<file path="src/rtl/keypad_scan.sv">
// keypad_scan
//   Scans a 4x4 active-low matrix keypad one column at a time and debounces
//   over whole scan frames. Each accepted key is offered as a 4-bit code
//   through a valid/ready handshake.
//
//   Ports
//     clk         system clock
//     clr         asynchronous active-high reset
//     row[3:0]    keypad rows, active-low, asynchronous to clk
//     col[3:0]    column drive, active-low one-hot
//     key_code    {row_idx, col_idx} of the accepted key
//     key_valid   key_code holds an unconsumed key
//     key_ready   consumer accepts the key (transfer = valid & ready)
//     key_pressed debounced "accepted key is held" level
//     overrun     sticky flag: a press was dropped while key_valid was set
//     ovr_clr     synchronous clear of overrun
module keypad_scan #(
    parameter int SCAN_DIV       = 10_000,
    parameter int DEBOUNCE_SCANS = 4
) (
    input  logic       clk,
    input  logic       clr,
    input  logic [3:0] row,
    output logic [3:0] col,
    output logic [3:0] key_code,
    output logic       key_valid,
    input  logic       key_ready,
    output logic       key_pressed,
    output logic       overrun,
    input  logic       ovr_clr
);

    localparam int SW = (SCAN_DIV > 1) ? $clog2(SCAN_DIV) : 1;
    localparam int CW = $clog2(DEBOUNCE_SCANS + 1);
    localparam logic [SW-1:0] SLOT_LAST  = SW'(SCAN_DIV - 1);
    localparam logic [CW-1:0] CNT_TARGET = CW'(DEBOUNCE_SCANS);

    typedef enum logic [1:0] {
        ST_RELEASED     = 2'd0,
        ST_PRESS_PEND   = 2'd1,
        ST_PRESSED      = 2'd2,
        ST_RELEASE_PEND = 2'd3
    } state_t;

    logic [3:0]    r_row_meta;
    logic [3:0]    r_row_sync;
    logic [SW-1:0] r_slot;
    logic [1:0]    r_col_idx;
    logic [3:0]    r_col;
    logic [15:0]   r_frame;      // pressed map indexed by {row_idx, col_idx}
    state_t        r_state;
    logic [CW-1:0] r_cnt;
    logic [3:0]    r_cand;
    logic [3:0]    r_key_code;
    logic          r_key_valid;
    logic          r_key_pressed;
    logic          r_overrun;

    logic          w_sample;
    logic          w_frame_edge;
    logic [15:0]   w_frame_full;
    logic [4:0]    w_ones;
    logic [3:0]    w_code;
    logic          w_single;
    logic          w_match;
    logic [CW-1:0] w_cnt_inc;
    state_t        w_state_nx;
    logic [CW-1:0] w_cnt_nx;
    logic [3:0]    w_cand_nx;
    logic          w_press;
    logic          w_xfer;
    logic          w_drop;

    assign col         = r_col;
    assign key_code    = r_key_code;
    assign key_valid   = r_key_valid;
    assign key_pressed = r_key_pressed;
    assign overrun     = r_overrun;

    assign w_sample     = (r_slot == SLOT_LAST);
    assign w_frame_edge = w_sample && (r_col_idx == 2'd3);
    assign w_single     = (w_ones == 5'd1);
    assign w_match      = w_single && (w_code == r_cand);
    assign w_cnt_inc    = r_cnt + CW'(1);
    assign w_xfer       = r_key_valid & key_ready;
    // A press is dropped only if the previous key is still unconsumed this edge.
    assign w_drop       = w_press & r_key_valid & ~w_xfer;

    // Two-flop synchroniser for the asynchronous row inputs.
    always_ff @(posedge clk or posedge clr) begin
        if (clr) begin
            r_row_meta <= 4'hF;
            r_row_sync <= 4'hF;
        end else begin
            r_row_meta <= row;
            r_row_sync <= r_row_meta;
        end
    end

    // Slot timer, column rotation and per-column capture into the frame map.
    always_ff @(posedge clk or posedge clr) begin
        if (clr) begin
            r_slot    <= {SW{1'b0}};
            r_col_idx <= 2'd0;
            r_col     <= 4'b1110;
            r_frame   <= 16'h0000;
        end else if (w_sample) begin
            r_slot    <= {SW{1'b0}};
            r_col_idx <= r_col_idx + 2'd1;
            r_col     <= {r_col[2:0], r_col[3]};
            for (int r = 0; r < 4; r++) begin
                r_frame[{2'(r), r_col_idx}] <= ~r_row_sync[r];
            end
        end else begin
            r_slot <= r_slot + SW'(1);
        end
    end

    // Full frame seen at the last sample edge: stored columns plus the current one.
    always_comb begin
        w_frame_full = r_frame;
        for (int r = 0; r < 4; r++) begin
            w_frame_full[{2'(r), r_col_idx}] = ~r_row_sync[r];
        end
    end

    // Count pressed positions; w_code is meaningful only when exactly one is set.
    always_comb begin
        w_ones = 5'd0;
        w_code = 4'd0;
        for (int i = 0; i < 16; i++) begin
            w_ones = w_ones + 5'(w_frame_full[i]);
            if (w_frame_full[i]) begin
                w_code = 4'(i);
            end else begin
                w_code = w_code;
            end
        end
    end

    // Debounce next-state logic; advances only on frame-result edges.
    always_comb begin
        w_state_nx = r_state;
        w_cnt_nx   = r_cnt;
        w_cand_nx  = r_cand;
        w_press    = 1'b0;
        if (w_frame_edge) begin
            case (r_state)
                ST_RELEASED: begin
                    if (w_single) begin
                        w_cand_nx = w_code;
                        if (CNT_TARGET == CW'(1)) begin
                            w_state_nx = ST_PRESSED;
                            w_cnt_nx   = {CW{1'b0}};
                            w_press    = 1'b1;
                        end else begin
                            w_state_nx = ST_PRESS_PEND;
                            w_cnt_nx   = CW'(1);
                        end
                    end else begin
                        w_state_nx = ST_RELEASED;
                        w_cnt_nx   = {CW{1'b0}};
                    end
                end
                ST_PRESS_PEND: begin
                    if (w_match) begin
                        if (w_cnt_inc == CNT_TARGET) begin
                            w_state_nx = ST_PRESSED;
                            w_cnt_nx   = {CW{1'b0}};
                            w_press    = 1'b1;
                        end else begin
                            w_cnt_nx   = w_cnt_inc;
                        end
                    end else begin
                        // A different key or a multi-press abandons the candidate.
                        w_state_nx = ST_RELEASED;
                        w_cnt_nx   = {CW{1'b0}};
                    end
                end
                ST_PRESSED: begin
                    if (w_match) begin
                        w_cnt_nx = {CW{1'b0}};
                    end else if (CNT_TARGET == CW'(1)) begin
                        w_state_nx = ST_RELEASED;
                        w_cnt_nx   = {CW{1'b0}};
                    end else begin
                        w_state_nx = ST_RELEASE_PEND;
                        w_cnt_nx   = CW'(1);
                    end
                end
                ST_RELEASE_PEND: begin
                    if (w_match) begin
                        w_state_nx = ST_PRESSED;
                        w_cnt_nx   = {CW{1'b0}};
                    end else if (w_cnt_inc == CNT_TARGET) begin
                        w_state_nx = ST_RELEASED;
                        w_cnt_nx   = {CW{1'b0}};
                    end else begin
                        w_cnt_nx   = w_cnt_inc;
                    end
                end
                default: begin
                    w_state_nx = ST_RELEASED;
                    w_cnt_nx   = {CW{1'b0}};
                end
            endcase
        end else begin
            w_state_nx = r_state;
        end
    end

    // Debounce state, key_pressed level and the handshake output register.
    always_ff @(posedge clk or posedge clr) begin
        if (clr) begin
            r_state       <= ST_RELEASED;
            r_cnt         <= {CW{1'b0}};
            r_cand        <= 4'd0;
            r_key_pressed <= 1'b0;
            r_key_code    <= 4'd0;
            r_key_valid   <= 1'b0;
            r_overrun     <= 1'b0;
        end else begin
            r_state       <= w_state_nx;
            r_cnt         <= w_cnt_nx;
            r_cand        <= w_cand_nx;
            r_key_pressed <= (w_state_nx == ST_PRESSED) || (w_state_nx == ST_RELEASE_PEND);
            if (w_press && !w_drop) begin
                r_key_code  <= w_cand_nx;
                r_key_valid <= 1'b1;
            end else if (w_xfer) begin
                r_key_valid <= 1'b0;
            end else begin
                r_key_valid <= r_key_valid;
            end
            // Setting wins over a simultaneous clear request.
            if (w_drop) begin
                r_overrun <= 1'b1;
            end else if (ovr_clr) begin
                r_overrun <= 1'b0;
            end else begin
                r_overrun <= r_overrun;
            end
        end
    end

endmodule
</file>
<file path="config.mk">
export PLATFORM = ihp-sg13g2
export DESIGN_NAME = keypad_scan
export DESIGN_NICKNAME = d
export VERILOG_FILES = /design/src/rtl/keypad_scan.sv
export SDC_FILE = /design/constraint.sdc
export NUM_CORES = 1
export LEC_CHECK = 0
export BUFFER_PORTS_ARGS = -buffer_cell sg13g2_buf_2
export CAP_MARGIN = 20
export CORE_ASPECT_RATIO = 1.75
export CORE_MARGIN = 17
export CORE_UTILIZATION = 45
export DETAILED_ROUTE_END_ITERATION = 7
export GPL_TIMING_DRIVEN = 0
export PLACE_DENSITY = 0.74
export SLEW_MARGIN = 25
export SYNTH_ARGS = -nofsm -noshare
export SYNTH_HDL_FRONTEND = slang
export SYNTH_SLANG_ARGS = --single-unit
</file>
<file path="constraint.sdc">
create_clock -name clk -period 2.7 [get_ports clk]
set_input_delay 0.54 -clock clk [delete_from_list [all_inputs] [get_ports clk]]
set_output_delay 0.54 -clock clk [all_outputs]
set_load 0.05 [all_outputs]
</file>
# Word-level counts from Yosys, hierarchy flattened
# Index checks and enable logic that the tools add are counted.
# totals
regBits,60
output_inout_bits,11
latchBits,0
input_bits,8
mem_count,0
rom_bits,0
wordCells,122
ram_bits,0
# op_classes
n_shift,0
eq_ne,10
bitwise_logic,8
n_div,0
n_reduce_logical,12
mux,53
mul,0
addsub,18
order_cmp,8
# op_table
operator,n
$mux 4,17
$bwmux 16,4
$add 5x1->5,11
$mux 1,16
$add 14x1->14 const B,1
$eq 14x14->1 const B,1
$mux 14,1
$mux 2,6
$pmux 3 s4,1
$eq 2x2->1 const B,5
$lt 4x5->1 const B,2
$mux 3,3
$demux 1 s2,4
$ge 4x1->1 const B,2
$pmux 2 s4,1
$logic_and 1x1->1,7
$add 4x1->5,1
$eq 5x1->1 const B,1
$lt 2x5->1 const B,1
$lt 3x5->1 const B,1
$not 1->1,5
$add 3x1->4,1
$eq 4x4->1,1
$reduce_bool 2->1,2
other kinds (12),14

# Longest topological paths before layout
# Gate-level depths: netlist (run 1).
# logic_depth
ltp_word,33
depth_mapped,14
mapped_depth_nobuf,11

# Worst setup path after synthesis (run 1)
# Ideal clock, no wire load.
# synth_path
path_type,reg-to-reg
from,reg r_col_idx[1]
to,"reg r_key_code[0], in the netlist key_code[0]"
period_less_slack_ns,2.214
path_stages_with_launch,15
required_ns,2.577
arrival_ns,2.090
setup_ns,0.123
path_slack_ns,0.486
n_path_buf,3
cell_sequence,dfrbpq_1 -> buf_16 -> nor2b_2 -> mux2_1 -> buf_2 -> o21ai_1 -> a21oi_1 -> a221oi_1 -> xnor2_1 -> xor2_1 -> mux2_1 -> a21o_1 -> buf_4 -> nor4_2 -> mux2_1
# synth_via
elab_chain_len,32
word_cells_on_any_way,69
classes_between,add/sub (15); order compare (8); eq/ne (3); mux (33); bitwise (2); reduce/logical (8)
# synth_lines
item,line,source
start: declaration,48,logic [1:0] r_col_idx;
start signal: assignment,109,r_col_idx <= r_col_idx + 2'd1;
$lt 2x5->1 (implied by the code) or $ge 2x1->1 (tied branches),123,"w_frame_full[{2'(r), r_col_idx}] = ~r_row_sync[r];"
$logic_and 1x1->1 (implied by the code),123,
$mux 1 (implied by the code),123,
$demux 1 s2,123,
$bwmux 16 (4 in a row),123,
$add 1x1->2 or $mux 1 (tied branches),"132, 133",
$add 2x1->3 or $mux 4 (tied branches),"132, 133",
$add 3x1->4 or $mux 4 (tied branches),"132, 133",
[12 not listed],-,
$eq 5x1->1 or $eq 4x4->1 (tied branches),"82, 83",
$logic_and 1x1->1,83,assign w_match = w_single && (w_code == r_cand);
$mux 1,166,if (w_match) begin
$mux 1,148,case (r_state)
$mux 1,147,if (w_frame_edge) begin
$and 1x1->1 (2 in a row),87,assign w_drop = w_press & r_key_valid & ~w_xfer;
$logic_not 1->1,227,if (w_press && !w_drop) begin
$logic_and 1x1->1,227,
end signal: assignment,228,r_key_code <= w_cand_nx;
end: declaration,54,logic [3:0] r_key_code;
# Several ways; a longest one is shown, not always the timed one.
# A chain may end at the register's enable or synchronous reset.

# Final worst setup path (run 1)
# layout_path
from,reg r_col_idx[1]
to,reg r_cand[1]
# layout_via
elab_chain_len,27
word_cells_on_any_way,59
classes_between,add/sub (15); order compare (8); eq/ne (2); mux (29); reduce/logical (5)
# layout_lines
item,line,source
$lt 2x5->1 (implied by the code) or $ge 2x1->1 (tied branches),123,
$logic_and 1x1->1 (implied by the code),123,
$mux 1 (implied by the code),123,
$demux 1 s2,123,
$bwmux 16 (4 in a row),123,
$add 1x1->2,132,w_ones = w_ones + 5'(w_frame_full[i]);
$add 2x1->3,132,
$add 3x1->4,132,
$add 4x1->5,132,
$add 5x1->5 (11 in a row),132,
$eq 5x1->1,82,assign w_single = (w_ones == 5'd1);
$mux 4,150,if (w_single) begin
$mux 4,148,
$mux 4 *,147,
named net w_cand_nx[1],69,logic [3:0] w_cand_nx;
end signal: assignment,225,r_cand <= w_cand_nx;
end: declaration,53,logic [3:0] r_cand;
# The timed path passes the listed nets; every way through them passes the cells marked *.

==> reports/results.tsv, run 1 <==
stage	metric	value	unit
status	status	finished, violations left	
timing	tns	0	ns
routing	ant_nets	0	
cts	clk_path_buf_depth	2	
placed_design	dp_slack	-0.2306	ns
grt	grt_max_degree	17	
timing	fmax	386.7	MHz
grt	grt_overflow_total	0	
synthesis	synth_area	6855	um^2
power	p_sw_share	14.95	%
routing	drt-initial-drc-count	197	
status	violations	fanout limit	
synthesis	ys_ff_latch	59	
timing	final.period_utilization	95.78	%
floorplanning	coreArea	14710	um^2
power	power_frac_comb	2.9	%
synthesis	syn_area_per_cell	15.90	um^2
synthesis	yosysTopAreaCell	dfrbpq_1	
synthesis	ys_seq_area_share	42.17	%
floorplanning	die_w	127.3	um
synthesis	syn_nets	439	
routing	wl_metal4	1.483	mm
cts	cts_tree	built	
setup_path	cp_top_family	XOR/XNOR gates	
grt	track_usage	7.572	%
synthesis	yosysTopAreaCellShare	42.17	%
timing	tightest_slew	0.8322	ns
routing	wire_per_inst	25.84	um
placed_design	port_buffers	18	
timing	drv_fanout	1	
finish	diodes	0	
setup_path	slowest_delay	0.26	ns
power	p_sw	0.3689	mW
timing	setup_viol	0	
timing	fin_worst_skew	0.008926	ns
routing	drc	0	
timing	hold_violations	0	
floorplanning	die_area	25110	um^2
cts	cts.htree.levels	4	
power	intPower	2.097	mW
routing	drt-metal2-wl	7.549	mm
synthesis	yosys_warnings	1	
cts	root_buffer	buf_8	
power	power_frac_seq	47.9	%
routing	viasPerCell	6.449	
run	drv_cap	0	
setup_path	setup.worst_path.start_class	flip-flop	
setup_path	cpMaxStageDelayCell	xnor2_1	
cts	cts_buffers	17	
setup_path	crit_fanout	8	
power	p_leak	463.3	nW
setup_path	crit_chain	buf_16 -> buf_2 -> mux2_2 -> xor2_1 -> o21ai_1 -> xnor2_1 -> xnor2_1 -> xnor2_1 -> mux2_1 -> o21ai_1 -> a21o_1 -> buf_4 -> nor4_2 -> buf_2 -> mux2_1	
timing	relSlewSlack	66.81	%
power	pwr-share-clk	49.3	%
setup_path	worstPathRequired	2.87	ns
grt	antenna_found_initial	0	
cts	ctsHoldBuffers	0	
routing	firstDrtPassIters	5	
worst_hold_path	holdCritPathClass	reg -> reg	
finish	final_nets	515	
synthesis	dominantRegCellSynth	dfrbpq_1	
synthesis	synth_cell_types	34	
routing	vias	3289	
cts	clk_latency	0.29	ns
grt	grt_pass1_wl	20.60	mm
timing	worst_slack	0.1140	ns
floorplanning	io_pins	19	
synthesis	syn-instance-count	431	
power	max-vdd-ir-drop	13.98	mV
cts	path_clk_slew	0.03	ns
routing	wl	13.18	mm
setup_path	path_buf_inv	4	
setup_path	cp_common_cell	xnor2_1	
placed_design	gp_congestion	0.5320	
floorplanning	initial_core_util	46.61	%
routing	wl_metal3	4.140	mm
floorplanning	die_y	197.3	um
timing	slew_violations	0	
setup_path	timing_worst_setup_path_type	reg -> reg	
setup_path	critical_path_arrival	2.76	ns
placed_design	dpl.hpwl	10.02	mm
grt	grt_pass1_vias	3115	
finish	drive_above_1_share	13.33	%
floorplanning	n_tap_cell	0	
cts	cts_sinks	59	
synthesis	netlist_top_cells_area	dfrbpq_1 42%, mux2_1 10%, xnor2_1 5.7%	
power	power_density	303.6	nW/um^2
floorplanning	num_rows	42	
finish	area_delta_synth_final	18.50	%
setup_path	endpoint_kind	flip-flop	
timing	period_needed	2.586	ns
[power groups by stage]
| stage | clock [mW] | sequential, mW | combinational, mW |
|---|---|---|---|
| finish | 1.22 | 1.18 | 0.0704 |
| floorplan | 0 | 1.19 | 0.0487 |
| global route | 1.27 | 1.18 | 0.0775 |
| global placement | 0 | 1.19 | 0.0627 |
| CTS | 1.23 | 1.18 | 0.0700 |
| detailed placement | 0 | 1.19 | 0.0693 |
[registers in the layout (all words and copies together) (netlist names), 2 cells and up]
signal,count
r_row_sync,4
r_col_idx,2
r_slot,14
col,4
r_cnt,3
key_code,4
r_frame,16
r_cand,4
r_row_meta,4
[cell type report]
cell class	count	area, um^2
buffer	30	313.9
clock buffer	17	749.3
clock inverter	5	27.22
fill	815	6584
inverter	24	132.5
multi-input combinational	318	3531
sequential	59	2890
timing repair buffer	57	479.0
[stage by stage]
| stage | cell area [um^2] | total power, mW | hold WS, ns | instances | utilization [%] |
|---|---|---|---|---|---|
| after floorplan | 6855 | 1.240 | 0.1836 | 431 | - |
| after global placement | 7018 | 1.255 | 0.1848 | 449 | 47.72 |
| after detailed placement | 7207 | 1.259 | 0.1856 | 475 | 49.00 |
| after CTS | 8023 | 2.481 | 0.1928 | 501 | 54.55 |
| after global routing | 8123 | 2.527 | 0.1913 | 510 | 55.23 |
| final | 8123 | 2.467 | 0.1913 | 510 | 55.23 |
[path summary, 6_finish.rpt]
kind	endpoint	slack, ns	from	cells after the start
hold / removal	r_row_sync[2]	0.19	r_row_meta[2]	0
max in group asynchronous	r_cand[0]	1.57	clr	5
setup reg to reg	r_cand[1]	0.11	r_col_idx[1]	15
setup / recovery	r_cand[1]	0.11	r_col_idx[1]	15
min in group asynchronous	r_frame[5]	0.78	clr	4
hold reg to reg	r_row_sync[2]	0.19	r_row_meta[2]	0
[synth_stat cells, types with 4 or more instances]
cell type   n
a22oi_1     5
buf_1      16
mux2_1     38
nand3_1    10
nand4_1     4
a221oi_1    5
nor2b_1     8
buf_2       9
nor3_1     16
a21oi_1    25
dfrbpq_1   59
xor2_1     12
nand3b_1    7
o21ai_1    34
nand2b_1   10
inv_1      23
nand2_1    38
or2_1       8
nor2_1     31
a21o_1     18
and2_1      8
xnor2_1    27
[kinds of logic after synthesis]
| group | after synthesis | synth area share (%) |
|---|---|---|
| flops | 59 | 42.17 |
| simple gates | 153 | 19.77 |
| compound gates | 87 | 12.99 |
| mux | 39 | 10.35 |
| xor+xnor | 39 | 8.259 |
| buf+inv | 54 | 6.459 |
[cells in the final DEF (no fill, tap or decap), types with 2 or more instances in the layout]
cell type	instances
dfrbpq_1	59
buf_1	44
mux2_1	38
nand2_1	38
buf_2	35
o21ai_1	34
nor2_1	30
inv_1	28
xnor2_1	27
a21oi_1	24
a21o_1	18
buf_16	17
nor3_1	16
xor2_1	12
nand3_1	10
nand2b_1	10
nor2b_1	8
or2_1	8
and2_1	8
nand3b_1	7
buf_4	6
a22oi_1	5
a221oi_1	5
nand4_1	4
nor4_1	3
or3_1	3
buf_8	2
nor2_2	2
and3_1	2
nor4_2	2
[what timing repair did]
action,4_1_cts,5_1_grt
endpoints found under the hold margin,0,0
endpoints found under the setup margin,14,13
pin swaps,4,8
setup buffers,4,9
resized for setup,5,8
[per-layer routing]
layer   track usage, %  vias to the layer above  share of wire (%)
Metal1               -                     1670                  -
Metal2           21.95                     1449                 57
Metal3           8.550                      168                 31
Metal4           1.396                        2                 11
Metal5               0                        -              0.015
Note: power is estimated with default switching activity, not from simulation.
==> run 2: changes to the inputs <==
Settings changed: GPL_TIMING_DRIVEN 0 to unset.
==> reports/results.tsv, run 2 (same netlist as run 1, synthesis figures left out) <==
stage	metric	value	unit	change
placed_design	dpl.hpwl	9.611	mm	-4.1%
timing	tns	0	ns	unchanged
cts	clk_path_buf_depth	2		unchanged
finish	n_fill_cell	818		+0.37%
timing	fmax	392.1	MHz	+1.4%
routing	ant_nets	0		unchanged
finish	drive_above_1_share	9.375	%	-4.0 points
setup_path	setup.worst_path.start_class	flip-flop		
grt	grt_max_degree	17		unchanged
cts	root_buffer	buf_8		
floorplanning	initial_core_util	46.61	%	unchanged
grt	antenna_found_initial	0		unchanged
routing	vias	3221		-2.1%
floorplanning	io_pins	19		unchanged
grt	use_metal2	21.42	%	-0.53 points
timing	worst_slack	0.1497	ns	+0.03572 ns
routing	wl	12.35	mm	-6.3%
routing	wire_per_inst	25.73	um	-0.41%
status	violations	fanout limit		
grt	grt_overflow_total	0		unchanged
cts	cts_tree	built		
timing	period_needed	2.550	ns	-0.03572 ns
timing	drv_fanout	1		unchanged
floorplanning	die_y	197.3	um	unchanged
setup_path	ff2ff_path_depth	13		-2
finish	regMostFlops	r_frame		
setup_path	endpoint_kind	flip-flop		
cts	path_clk_slew	0.03	ns	about the same
power	power	2.456	mW	-0.41%
finish	finish.instance_area	7775	um^2	-4.3%
timing	tightest_slew	0.3250	ns	-0.5072 ns
routing	drt-initial-drc-count	276		+40%
routing	firstDrtPassIters	4		-1
finish	area_delta_synth_final	13.42	%	
timing	final.period_utilization	94.46	%	-1.3 points
cts	cts_buffers	17		unchanged
placed_design	placed_area	6965	um^2	-3.3%
placed_design	port_buffers	18		unchanged
setup_path	timing_worst_setup_path_type	reg -> reg		
setup_path	r2r_slack	0.15	ns	+0.04 ns
cts	cts.htree.levels	4		unchanged
finish	largest_reg_flops	16		unchanged
setup_path	critical_path_arrival	2.72	ns	-0.04 ns
finish	diodes	0		unchanged
power	p_leak	482.3	nW	+4.1%
power	max-vdd-ir-drop	2.969	mV	-79%
setup_path	reg2reg_to	r_cand[3]		
floorplanning	num_rows	42		unchanged
timing	hold_violations	0		unchanged
grt	use_metal4	1.065	%	-0.33 points
floorplanning	n_tap_cell	0		unchanged
finish	final_common_cell	dfrbpq_1		
status	status	finished, violations left		
timing	slew_violations	0		unchanged
power	power_density	316.0	nW/um^2	+4.1%
grt	track_usage	7.267	%	-0.30 points
setup_path	crit_fanout	8		unchanged
worst_hold_path	min_from	r_row_meta[3]		
run	drv_cap	0		unchanged
finish	largestRegisters	r_frame (16), r_slot (14)		
worst_hold_path	whs_path_depth	0		unchanged
finish	most-common-layout-cells	59 x dfrbpq_1, 38 x mux2_1, 38 x nand2_1		
finish	final_nets	485		-5.8%
timing	fin_worst_skew	0.005391	ns	-0.003536 ns
placed_design	dp_slack	0.1820	ns	+0.4126 ns
floorplanning	die_area	25110	um^2	unchanged
timing	relSlewSlack	87.04	%	+20 points
cts	cts_sinks	59		unchanged
grt	grt_pass1_wl	19.70	mm	-4.4%
grt	grt_pass1_vias	3047		-2.2%
placed_design	gp_congestion	0.4896		-8.0%
grt	busiest_layer	Metal2		
cts	clk_latency	0.29	ns	about the same
worst_hold_path	holdCritPathClass	reg -> reg		
worst_hold_path	hold_path_end	r_row_sync[3]		
routing	viasPerCell	6.710		+4.1%
setup_path	rr_startpoint	r_col_idx[1]		
grt	metal3_usage	8.146	%	-0.40 points
routing	drc	0		unchanged
floorplanning	die_w	127.3	um	unchanged
floorplanning	coreArea	14710	um^2	unchanged
timing	setup_viol	0		unchanged
setup_path	worstPathRequired	2.87	ns	about the same
[run 2: critical path: stages, from the launching register on]
cell and delay [ns]:
dfrbpq_1 0.26, buf_2 0.16, buf_2 0.14, and3_1 0.15, a21oi_1 0.04, o21ai_1 0.13
xor2_1 0.23, xnor2_1 0.19, xnor2_1 0.21, mux2_1 0.16, o21ai_1 0.09, a21o_1 0.19
nor4_2 0.26, mux2_1 0.22
[run 2: what timing repair did]
item                       CTS  global route
hold buffers                 0             0
hold endpoints to repair     0             0
setup buffers                0             4
setup endpoints to repair    0            10
resized for setup            0             2
[run 2: metal layers]
layer | part of all wire (%) | vias up | wire [um]
Metal1 | - | 1613 | -
Metal2 | 59 | 1454 | 7323
Metal3 | 31 | 154 | 3842
Metal4 | 9.6 | 0 | 1184
Metal5 | 0 | - | 0
[run 2: worst max path at each step]
| stage | slack (ns) | end | cells after the start | startpoint |
|---|---|---|---|---|
| final | 0.15 | r_cand[3] | 13 | r_col_idx[1] |
| after global routing | -0.007 | r_cand[0] | 12 | r_col_idx[1] |
| after CTS | 0.17 | key_code[2] | 13 | r_col_idx[1] |
| after detailed placement | 0.18 | key_code[2] | 13 | r_col_idx[1] |
| after global placement | 0.25 | key_code[2] | 13 | r_col_idx[1] |
| after floorplan | 0.49 | key_code[0] | 14 | r_col_idx[1] |
[run 2: layout make-up]
| cell class | count | area [um^2] | area share, % |
|---|---|---|---|
| flip-flops and latches | 59 | 2890 | 37.18 |
| multi-input cells | 318 | 3522 | 45.30 |
| inverters | 24 | 132.5 | 1.704 |
| clock buffers | 17 | 749.3 | 9.638 |
| repair buffers | 57 | 453.6 | 5.834 |
| clock inverters | 5 | 27.22 | 0.3501 |
[run 2: report_power, final]
group          internal (mW)  total [mW]  switching [mW]
clock network          0.890        1.21           0.318
registers               1.18        1.18         0.00339
logic                 0.0263      0.0653          0.0389
total                   2.10        2.46           0.361
[run 2: metrics by stage]
stage	util (%)	hold WS (ns)	cells
3_3_place_gp	47.36	0.1846	454
6_report	52.86	0.1911	480
4_1_cts	52.64	0.1895	476
5_1_grt	52.86	0.1956	480
2_1_floorplan	-	0.1836	431
3_5_place_dp	47.36	0.1842	454
==> run 3: changes to the inputs <==
Settings changed: CELL_PAD_IN_SITES_DETAIL_PLACEMENT set to 1, CELL_PAD_IN_SITES_GLOBAL_PLACEMENT set to 2, CORE_UTILIZATION 45 to 42, PLACE_DENSITY 0.74 to 0.93, RECOVER_POWER set to 25.
==> reports/results.tsv, run 3 (same netlist as run 1, synthesis figures left out) <==
stage	metric	value	unit	change
timing	setup_viol	0		unchanged
worst_hold_path	min_from	r_row_meta[2]		
timing	final.period_utilization	94.32	%	-0.13 points
power	p_leak	517.5	nW	+7.3%
grt	antenna_found_initial	0		unchanged
timing	tns	0	ns	unchanged
routing	wl_metal3	4.469	mm	+16%
routing	firstDrtPassIters	4		unchanged
placed_design	port_buffers	18		unchanged
finish	largestRegisters	r_frame (16), r_slot (14)		
timing	tightest_slew	0.3071	ns	-0.01791 ns
worst_hold_path	holdCritPathClass	reg -> reg		
setup_path	path_buf_inv	2		unchanged
setup_path	ff2ff_path_depth	13		unchanged
grt	grt_pass1_vias	3227		+5.9%
cts	cts_tree	built		
finish	drive_above_1_share	9.224	%	-0.15 points
floorplanning	n_tap_cell	0		unchanged
routing	ant_nets	0		unchanged
finish	area_delta_synth_final	13.08	%	
timing	relSlewSlack	87.75	%	+0.71 points
cts	cts_buffers	17		unchanged
routing	drt-initial-drc-count	284		+2.9%
finish	final_nets	482		-0.62%
finish	diodes	0		unchanged
floorplanning	coreArea	15970	um^2	+8.6%
routing	vias	3250		+0.90%
grt	track_usage	7.865	%	+0.60 points
cts	clk_latency	0.29	ns	about the same
status	status	finished, violations left		
routing	viasPerCell	6.813		+1.5%
placed_design	dpl.hpwl	11.12	mm	+16%
timing	slew_violations	0		unchanged
cts	cts.htree.levels	4		unchanged
status	violations	fanout limit		
setup_path	crit_fanout	8		unchanged
worst_hold_path	whs_path_depth	0		unchanged
floorplanning	initial_core_util	42.93	%	-3.7 points
timing	hold_violations	0		unchanged
routing	wire_per_inst	29.81	um	+16%
setup_path	worstPathRequired	2.86	ns	about the same
finish	final_cells	477		-0.63%
setup_path	critical_path_arrival	2.70	ns	-0.02 ns
timing	drv_fanout	1		unchanged
setup_path	crit_chain	buf_1 -> nor3_1 -> o21ai_1 -> nand4_1 -> xnor2_1 -> xnor2_1 -> xnor2_1 -> buf_1 -> mux2_1 -> nand2b_1 -> a221oi_1 -> mux2_1 -> o21ai_1		
grt	grt_max_degree	17		unchanged
cts	path_clk_slew	0.03	ns	about the same
power	max-vdd-ir-drop	4.199	mV	+41%
cts	cts_setup_buffers	0		unchanged
finish	n_fill_cell	1060		+30%
setup_path	slowest_delay	0.30	ns	+0.04 ns
floorplanning	die_area	26510	um^2	+5.6%
cts	cts_resized	0		unchanged
finish	most-common-layout-cells	59 x dfrbpq_1, 38 x mux2_1, 38 x nand2_1		
worst_hold_path	hold_path_end	r_row_sync[2]		
finish	regMostFlops	r_frame		
placed_design	gp_congestion	0.4967		+1.5%
grt	grt_overflow_total	0		unchanged
finish	final_common_cell	dfrbpq_1		
setup_path	rr_startpoint	r_col_idx[0]		
cts	cts_sinks	59		unchanged
routing	wl_metal4	981	um	-17%
routing	drt-metal2-wl	8.767	mm	+20%
timing	fin_worst_skew	0.006437	ns	+0.001047 ns
cts	clk_path_buf_depth	2		unchanged
floorplanning	io_pins	19		unchanged
routing	wl	14.22	mm	+15%
setup_path	timing_worst_setup_path_type	reg -> reg		
timing	fmax	392.7	MHz	+0.14%
floorplanning	num_rows	44		+4.8%
routing	drc	0		unchanged
setup_path	cpMaxStageDelayCell	nand4_1		
placed_design	dp_cells	452		-0.44%
setup_path	r2r_slack	0.15	ns	about the same
finish	largest_reg_flops	16		unchanged
run	drv_cap	0		unchanged
cts	root_buffer	buf_8		
floorplanning	die_w	130.6	um	+2.6%
setup_path	endpoint_kind	flip-flop		
timing	period_needed	2.547	ns	-0.003572 ns
setup_path	setup.worst_path.start_class	flip-flop		
power	power_density	319.4	nW/um^2	+1.1%
setup_path	cp_common_cell	xnor2_1		
cts	ctsHoldBuffers	0		unchanged
floorplanning	die_y	203	um	+2.9%
setup_path	reg2reg_to	r_cnt[1]		
setup_path	cp_top_family	XOR/XNOR gates		
timing	rsz0062_at_grt	false		
routing	highest_layer	Metal4		
grt	grt_pass1_wl	22.70	mm	+15%
-- run 3: cell count changes in the layout (fill, tap and decap cells not counted), sizes merged --
cell / delta
buf: -3
-- run 3: worst register-to-register path, stage delays in order, from the launching register on --
cell and delay, ns:
dfrbpq_1 0.27, buf_1 0.22, nor3_1 0.12, o21ai_1 0.11, nand4_1 0.30, xnor2_1 0.17
xnor2_1 0.13, xnor2_1 0.18, buf_1 0.11, mux2_1 0.14, nand2b_1 0.07, a221oi_1 0.26
mux2_1 0.23, o21ai_1 0.10
-- run 3: how the worst max path moves through the flow --
| stage | start | end | slack [ns] | depth (start not counted) |
|---|---|---|---|---|
| 2_1_floorplan | r_col_idx[1] | key_code[0] | 0.49 | 14 |
| 3_3_place_gp | r_col_idx[0] | key_code[2] | 0.24 | 12 |
| 3_5_place_dp | r_col_idx[0] | key_code[2] | 0.14 | 11 |
| 4_1_cts | r_col_idx[0] | key_code[3] | 0.12 | 11 |
| 5_1_grt | r_col_idx[0] | r_cnt[2] | 0.01 | 13 |
| 6_report | r_col_idx[0] | r_cnt[1] | 0.15 | 13 |
-- run 3: where the power goes --
| part | switching (mW) | total (mW) | internal [mW] |
|---|---|---|---|
| Sequential | 0.00443 | 1.18 | 1.18 |
| Clock | 0.336 | 1.23 | 0.890 |
| Combinational | 0.0396 | 0.0652 | 0.0255 |
-- run 3: metal layers --
layer   vias to the layer above  track usage (%)
Metal1                     1605                -
Metal2                     1526            24.56
Metal3                      119            8.575
Metal4                        0           0.6033
Metal5                        -                0
-- run 3: final cells by class --
cell class	count	area, um^2	share of cell area (%)
Multi-Input combinational cell	318	3522	45.44
Clock buffer	17	749.3	9.668
Inverter	24	132.5	1.709
Clock inverter	5	27.22	0.3511
Sequential cell	59	2890	37.29
Timing Repair Buffer	54	430.0	5.548
-- run 3: per-stage QoR --
| step | hold slack, ns | util (%) | worst slack (ns) | power (mW) | instance area [um^2] |
|---|---|---|---|---|---|
| 2_1_floorplan | 0.1836 | - | 0.4864 | 1.240 | 6855 |
| 3_3_place_gp | 0.1851 | 43.53 | 0.2429 | 1.254 | 6951 |
| 3_5_place_dp | 0.1868 | 43.53 | 0.1360 | 1.257 | 6951 |
| 4_1_cts | 0.1963 | 48.40 | 0.1178 | 2.493 | 7728 |
| 5_1_grt | 0.1992 | 48.55 | 0.01459 | 2.540 | 7751 |
| 6_report | 0.1923 | 48.55 | 0.1533 | 2.475 | 7751 |
